## src/rtl/clk_enable_gen_pkg.sv

```systemverilog
// Shared types and helpers for the clk_enable_gen block.
// Includes the channel configuration record, the lock FSM states and the channel-index width.
package clk_enable_gen_pkg;

    // Config fields are sized for the widest supported ACC_W.
    // Narrower instances zero-extend into them, and synthesis trims the constant upper bits.
    localparam int ACC_W_MAX = 32;

    typedef struct packed {
        logic [ACC_W_MAX-1:0] inc;
        logic [ACC_W_MAX-1:0] mod;
        logic                 mode;
    } ch_cfg_t;

    typedef enum logic {
        SETTLE = 1'b0,
        LOCKED = 1'b1
    } lock_state_e;

    function automatic int ch_idx_w(input int num_ch);
        return (num_ch > 1) ? $clog2(num_ch) : 1;
    endfunction

endpackage

```

## src/rtl/clk_enable_channel.sv

```systemverilog
// One rational-rate enable channel.
// Contains a phase accumulator modulo cfg.mod plus registered ce/pseudo-clock outputs.
module clk_enable_channel
    import clk_enable_gen_pkg::*;
#(
    parameter int ACC_W = 16
) (
    input  logic    refclk,
    input  logic    rst,
    input  logic    ld,
    input  ch_cfg_t ld_cfg,
    input  logic    resync,
    output logic    ce_out,
    output logic    clk_out
);

    localparam int SUM_W = ACC_W_MAX + 1;

    ch_cfg_t          cfg_q, cfg_d;
    logic [ACC_W-1:0] acc_q, acc_d;
    logic             ce_q, ce_d;
    logic             clk_q, clk_d;
    logic [SUM_W-1:0] inc_x, mod_x, sum;

    // NOTE: every always_comb output gets a default first, so no path can infer a latch.
    always_comb begin
        inc_x = {1'b0, cfg_q.inc};
        mod_x = {1'b0, cfg_q.mod};
        sum   = SUM_W'(acc_q) + inc_x;
        cfg_d = cfg_q;
        acc_d = acc_q;
        ce_d  = 1'b0;
        clk_d = clk_q;
        if (ld) begin
            cfg_d = ld_cfg;
            acc_d = '0;
            clk_d = 1'b0;
        end else if (resync) begin
            acc_d = '0;
            clk_d = 1'b0;
        end else if (cfg_q.mod == '0) begin
            acc_d = '0;
        end else if (inc_x >= mod_x) begin
            // The rate saturates at one enable per cycle, and the phase stays pinned at zero.
            acc_d = '0;
            ce_d  = 1'b1;
            clk_d = cfg_q.mode ? 1'b1 : ~clk_q;
        end else if (sum >= mod_x) begin
            acc_d = ACC_W'(sum - mod_x);
            ce_d  = 1'b1;
            clk_d = cfg_q.mode ? 1'b1 : ~clk_q;
        end else begin
            acc_d = ACC_W'(sum);
            clk_d = cfg_q.mode ? 1'b0 : clk_q;
        end
    end

    // NOTE: sequential state uses non-blocking assignments only, so all flops update together.
    always_ff @(posedge refclk) begin
        if (rst) begin
            cfg_q <= '0;
            acc_q <= '0;
            ce_q  <= 1'b0;
            clk_q <= 1'b0;
        end else begin
            cfg_q <= cfg_d;
            acc_q <= acc_d;
            ce_q  <= ce_d;
            clk_q <= clk_d;
        end
    end

    assign ce_out  = ce_q;
    assign clk_out = clk_q;

endmodule

```

## src/rtl/clk_enable_gen.sv

```systemverilog
// Runtime-programmable multi-channel clock-enable generator on a single refclk.
// The top level holds the write decode, cfg_ack and the lock FSM, and instantiates one channel per output.
module clk_enable_gen
    import clk_enable_gen_pkg::*;
#(
    parameter int NUM_CH   = 7,
    parameter int ACC_W    = 16,
    parameter int LOCK_CYC = 16
) (
    input  logic                        refclk,
    input  logic                        rst,
    input  logic                        cfg_wr,
    input  logic [ch_idx_w(NUM_CH)-1:0] cfg_ch,
    input  logic [ACC_W-1:0]            cfg_inc,
    input  logic [ACC_W-1:0]            cfg_mod,
    input  logic                        cfg_mode,
    output logic                        cfg_ack,
    input  logic                        resync,
    output logic [NUM_CH-1:0]           ce_out,
    output logic [NUM_CH-1:0]           clk_out,
    output logic                        locked
);

    localparam int               CH_IDX_W = ch_idx_w(NUM_CH);
    localparam int               CNT_W    = (LOCK_CYC > 1) ? $clog2(LOCK_CYC) : 1;
    localparam logic [CNT_W-1:0] CNT_LAST = CNT_W'(LOCK_CYC - 1);

    logic              cfg_valid;
    logic [NUM_CH-1:0] ld;
    ch_cfg_t           wr_cfg;
    lock_state_e       state_q, state_d;
    logic [CNT_W-1:0]  cnt_q, cnt_d;
    logic              ack_q, ack_d;

    always_comb begin
        cfg_valid   = cfg_wr && (32'(cfg_ch) < NUM_CH);
        wr_cfg.inc  = ACC_W_MAX'(cfg_inc);
        wr_cfg.mod  = ACC_W_MAX'(cfg_mod);
        wr_cfg.mode = cfg_mode;
        ld          = '0;
        for (int i = 0; i < NUM_CH; i++) begin
            ld[i] = cfg_valid && (cfg_ch == CH_IDX_W'(i));
        end
    end

    // Out-of-range writes are still acknowledged, but they never disturb the lock state.
    always_comb begin
        ack_d   = cfg_wr;
        state_d = state_q;
        cnt_d   = cnt_q;
        case (state_q)
            SETTLE: begin
                if (cfg_valid) begin
                    cnt_d = '0;
                end else if (cnt_q == CNT_LAST) begin
                    state_d = LOCKED;
                end else begin
                    cnt_d = cnt_q + CNT_W'(1);
                end
            end
            LOCKED: begin
                if (cfg_valid) begin
                    state_d = SETTLE;
                    cnt_d   = '0;
                end
            end
        endcase
    end

    always_ff @(posedge refclk) begin
        if (rst) begin
            state_q <= SETTLE;
            cnt_q   <= '0;
            ack_q   <= 1'b0;
        end else begin
            state_q <= state_d;
            cnt_q   <= cnt_d;
            ack_q   <= ack_d;
        end
    end

    assign cfg_ack = ack_q;
    assign locked  = (state_q == LOCKED);

    for (genvar g = 0; g < NUM_CH; g++) begin : g_ch
        clk_enable_channel #(
            .ACC_W (ACC_W)
        ) u_ch (
            .refclk  (refclk),
            .rst     (rst),
            .ld      (ld[g]),
            .ld_cfg  (wr_cfg),
            .resync  (resync),
            .ce_out  (ce_out[g]),
            .clk_out (clk_out[g])
        );
    end

endmodule

```

## config.mk

```make
export PLATFORM = ihp-sg13g2
export DESIGN_NAME = clk_enable_gen
export DESIGN_NICKNAME = d
export VERILOG_FILES = /design/src/rtl/clk_enable_gen_pkg.sv /design/src/rtl/clk_enable_channel.sv /design/src/rtl/clk_enable_gen.sv
export SDC_FILE = /design/constraint.sdc
export NUM_CORES = 1
export LEC_CHECK = 0
export BUFFER_PORTS_ARGS = -buffer_cell sg13g2_buf_2
export CAP_MARGIN = 0
export CORE_UTILIZATION = 51
export DETAILED_ROUTE_END_ITERATION = 12
export PLACE_DENSITY = 0.67
export SLEW_MARGIN = 20
export SYNTH_ARGS = -nofsm -noshare
export SYNTH_HDL_FRONTEND = slang
export SYNTH_HIERARCHICAL = 1
export SYNTH_SLANG_ARGS = --single-unit
```

## constraint.sdc

```tcl
create_clock -name refclk -period 6 [get_ports refclk]
set_input_delay 0 -clock refclk [delete_from_list [all_inputs] [get_ports refclk]]
set_output_delay 0 -clock refclk [all_outputs]
set_load 0.005 [all_outputs]
```

==> results.rst <==
.. list-table::
   :header-rows: 1

   * - Metric
     - Value
   * - Root buf cell
     - sg13g2_buf_16
   * - Flops & latches, synth
     - 587
   * - Kind of capture point of the worst setup path
     - flop
   * - Syn. warnings
     - 10
   * - Aggregate routed wire length
     - 179700 µm
   * - Diodes inserted
     - 0
   * - Peak supply drop
     - 3.313 mV
   * - Number of remaining DRC errors
     - 0
   * - Critical path startpoint category
     - flop
   * - CTS Buf Count
     - 91
   * - Leading cell type by number of instances after synthesis
     - sg13g2_nand2_1
   * - DRT iter0 DRCs
     - 2870
   * - Max clock buf depth
     - 3
   * - DRT Pass-1 Iters
     - 5
   * - Period utilisation layout
     - 0.7611
   * - Fin crit period
     - 4.567 ns
   * - Post-synthesis cell type with the largest combined area
     - sg13g2_dfrbpq_1
   * - Launching instance or port of the critical path
     - g_ch[1].u_ch/acc_q[1]$_SDFF_PP0_
   * - Worst Hold Launch
     - rst
   * - Die extent in y
     - ~460 µm
   * - Overall global routing resource usage
     - 0.1095
   * - Most common library cells after synthesis
     - 832 x sg13g2_nand2_1, 737 x sg13g2_a21oi_1, 651 x sg13g2_nand2b_1
   * - Clock tree from TritonCTS
     - done
   * - Required arrival time at the worst endpoint
     - 6.23 ns
   * - Power density normalized to cell area
     - 105.7 nW/µm²
   * - Share of the yosys chip area belonging to registers
     - 0.3171
   * - Detail-routed via count per cell
     - 6.025
   * - R2R setup slack
     - 1.43 ns
   * - Top-area cell type share of the netlist area
     - 0.3171
   * - Final Max Slew Viols
     - 0
   * - Setup-violating endpoint count in the final report
     - 0
   * - Final net count
     - 7718
   * - Overflow left after global routing
     - 0
   * - Fill cell total of the finished layout
     - 10.11k
   * - Sequential share of power
     - 0.533
   * - Sum Neg Setup Slack
     - 0 ns
   * - Startpoint-to-endpoint class of the critical path
     - flop to flop
   * - Routability congestion estimate
     - 0.4836
   * - Cell count after synthesis
     - 6995
   * - Run status
     - complete, but fails checks
   * - P_leak
     - 5321 nW
   * - Arrival time of the worst setup path
     - between 4 and 5 ns
   * - Max Cap Viol
     - 0
   * - Mapped cell area
     - 90680 µm²
   * - Core utilization of the finished layout
     - 0.5532
   * - Proportion of total power due to net switching
     - 0.1987
   * - Setup clock skew after layout
     - 0.01017 ns
   * - Gate power share
     - 0.114
   * - Transition time at the pin with the least slew margin
     - 0.8978 ns
   * - Floorplan row count
     - 111
   * - Avg WL per Cell
     - between 20 and 25 µm
   * - Count of vias placed by the detailed router
     - 46.29k
   * - Synth Area per Inst
     - 12.96 µm²
   * - Routed wire length on Metal3
     - 80130 µm
   * - Worst rel slew slack
     - 0.6419
   * - Failing checks
     - max-fanout violations
   * - Clock transition at the register clock pins on the worst setup and hold paths after CTS
     - 0.03 ns
   * - CTS H-tree depth
     - 4
   * - Critical path peak fanout
     - 8
   * - Final ANT Viol Nets
     - 0
   * - Area inside the core boundary
     - about 180000 µm²
   * - Main synth FF type
     - sg13g2_dfrbpq_1
   * - Syn-to-layout area delta
     - 7.759%
   * - Buffer count from post-CTS setup fixing
     - 0
   * - Wire length of the first global-routing pass
     - 285500 µm
   * - Cell variety after synth
     - 43
   * - Post-route Metal2 wirelength
     - 92600 µm
   * - Total die area
     - 208500 µm²
   * - Horizontal extent of the die
     - 456.7 µm
   * - Well tap count
     - 0
   * - Hold/Removal Path Class
     - input port to flop
   * - Most area-consuming cells after synthesis
     - sg13g2_dfrbpq_1 32%, sg13g2_a21oi_1 7.4%, sg13g2_nand2_1 6.7%
   * - Part of the power in the clock network
     - 0.353
   * - Number of sinks driven by the clock tree
     - 587
   * - Top-Level Pins
     - 56
   * - Largest net degree at the start of global routing
     - 17
   * - Antenna violations before repair
     - 0
   * - Net switching component of the power
     - 2.052 mW
   * - RSZ-0062 raised after global routing
     - false
   * - Internal Dissipation
     - 8.267 mW
   * - Count of port buffers added during placement
     - 55
   * - Reg-to-reg startpoint
     - g_ch[1].u_ch/acc_q[1]$_SDFF_PP0_
   * - Metal4 layer wire length in the routed design
     - 6853 µm
   * - Initial core utilization
     - 0.5134
   * - Highest achievable clock rate
     - 219.0 MHz
   * - Detailed-placement wirelength estimate
     - 136600 µm
   * - Share of cells above drive strength 1
     - 0.04061
   * - Count of final hold-check violations
     - 0
   * - Insertion delay to the later sink of the worst-skew pair
     - 0.35 ns
   * - Via count of the first global-routing pass
     - 44.54k
   * - Pins over their fanout limit
     - 1
-- metrics by stage --
stage	cell area, µm²	power, mW	worst slack, ns	hold WS (ns)	instances
floorplan	96500	6.529	2.824	0.05278	7797
global placement	92600	6.674	1.644	0.2229	7544
detailed placement	92600	6.696	1.506	0.2223	7544
CTS	97720	10.37	1.492	0.1333	7683
global route	97720	10.68	1.069	0.1536	7683
finish	97720	10.32	1.433	0.2420	7683
-- critical path: stages, from the launching register on --
cell and delay (ns):
sg13g2_dfrbpq_1 0.24, sg13g2_a22oi_1 0.15, sg13g2_or3_1 0.22, sg13g2_a21o_2 0.17
sg13g2_a221oi_1 0.22, sg13g2_o21ai_1 0.31, sg13g2_a221oi_1 0.53, sg13g2_a21oi_2 0.21
sg13g2_nor4_2 0.37, sg13g2_nand4_1 0.29, sg13g2_mux2_1 0.19, sg13g2_a22oi_1 0.08
sg13g2_nor4_2 0.20, sg13g2_nand2_2 0.07, sg13g2_o21ai_1 0.40, sg13g2_buf_1 0.28
sg13g2_buf_1 0.22, sg13g2_nand2_1 0.11, sg13g2_xor2_1 0.11, sg13g2_nor2_1 0.06
-- worst paths after layout --
kind | to | depth (start not counted)
hold / removal | g_ch[1].u_ch/cfg_q[64]$_SDFFE_PP0P_ | 3
hold reg to reg | g_ch[4].u_ch/cfg_q[48]$_SDFFE_PP0P_ | 2
setup / recovery | g_ch[1].u_ch/acc_q[6]$_SDFF_PP0_ | 19
setup reg to reg | g_ch[1].u_ch/acc_q[6]$_SDFF_PP0_ | 19
-- power by group through the flow --
stage	sequential, mW	clock (mW)	combinational, mW
2_1_floorplan	5.49	0	1.04
3_3_place_gp	5.54	0	1.13
3_5_place_dp	5.55	0	1.15
4_1_cts	5.50	3.69	1.17
5_1_grt	5.51	3.84	1.32
6_report	5.50	3.64	1.18
-- layout make-up --
cell class | instances | area [µm²] | share of cell area
clock buffers | 98 | 4445 | 0.04549
inverters | 322 | 1764 | 0.01805
multi-input cells | 5388 | 52930 | 0.5417
flip-flops and latches | 587 | 28760 | 0.2943
repair buffers | 477 | 3934 | 0.04026
tie cells | 811 | 5886 | 0.06023
-- per-layer routing --
layer	up-vias	share of wire	global-route usage
Metal1	24566	-	-
Metal2	20631	0.52	0.2656
Metal3	1080	0.45	0.1778
Metal4	11	0.038	0.002423
Metal5	-	0.00062	0
-- layout by cell type (no fill, tap or decap), types with 169 or more instances in the layout --
cell type / Yosys / routed
sg13g2_tielo: 1 / 224
sg13g2_nand2_1: 832 / 832
sg13g2_a21oi_1: 737 / 737
sg13g2_nand3_1: 196 / 196
sg13g2_inv_1: 316 / 316
sg13g2_tiehi: 8 / 587
sg13g2_nor2_1: 491 / 491
sg13g2_xnor2_1: 333 / 333
sg13g2_nor2b_1: 183 / 183
sg13g2_nand4_1: 169 / 169
sg13g2_buf_1: 497 / 381
sg13g2_dfrbpq_1: 587 / 587
sg13g2_nand2b_1: 651 / 651
sg13g2_o21ai_1: 328 / 328
-- logic make-up (layout without fill, tap and decap cells) --
group                  after synthesis  after routing  share of synthesized area
AND/OR/NAND/NOR                   3371           3371                     0.3312
other                                9            811                  0.0007204
buffers and inverters             1011            897                    0.09845
flip-flops                         587            587                     0.3171
XOR/XNOR                           454            454                    0.07268
AO/OA/AOI/OAI                     1521           1521                     0.1712
multiplexers                        42             42                   0.008644
-- sequential cells by signal, indices dropped and copies added (netlist names) --
register,cells
g_ch.u_ch/cfg_q,455
g_ch.u_ch/acc_q,112
cfg_ack,1
g_ch.u_ch/clk_out,7
cnt_q,4
locked,1
g_ch.u_ch/ce_out,7
-- repair_timing --
action / in CTS / in global routing
hold buffers: 41 / 0
resized for setup: 0 / 0
hold endpoints to repair: 212 / 0
No activity file was read; power rests on OpenSTA's default activity.
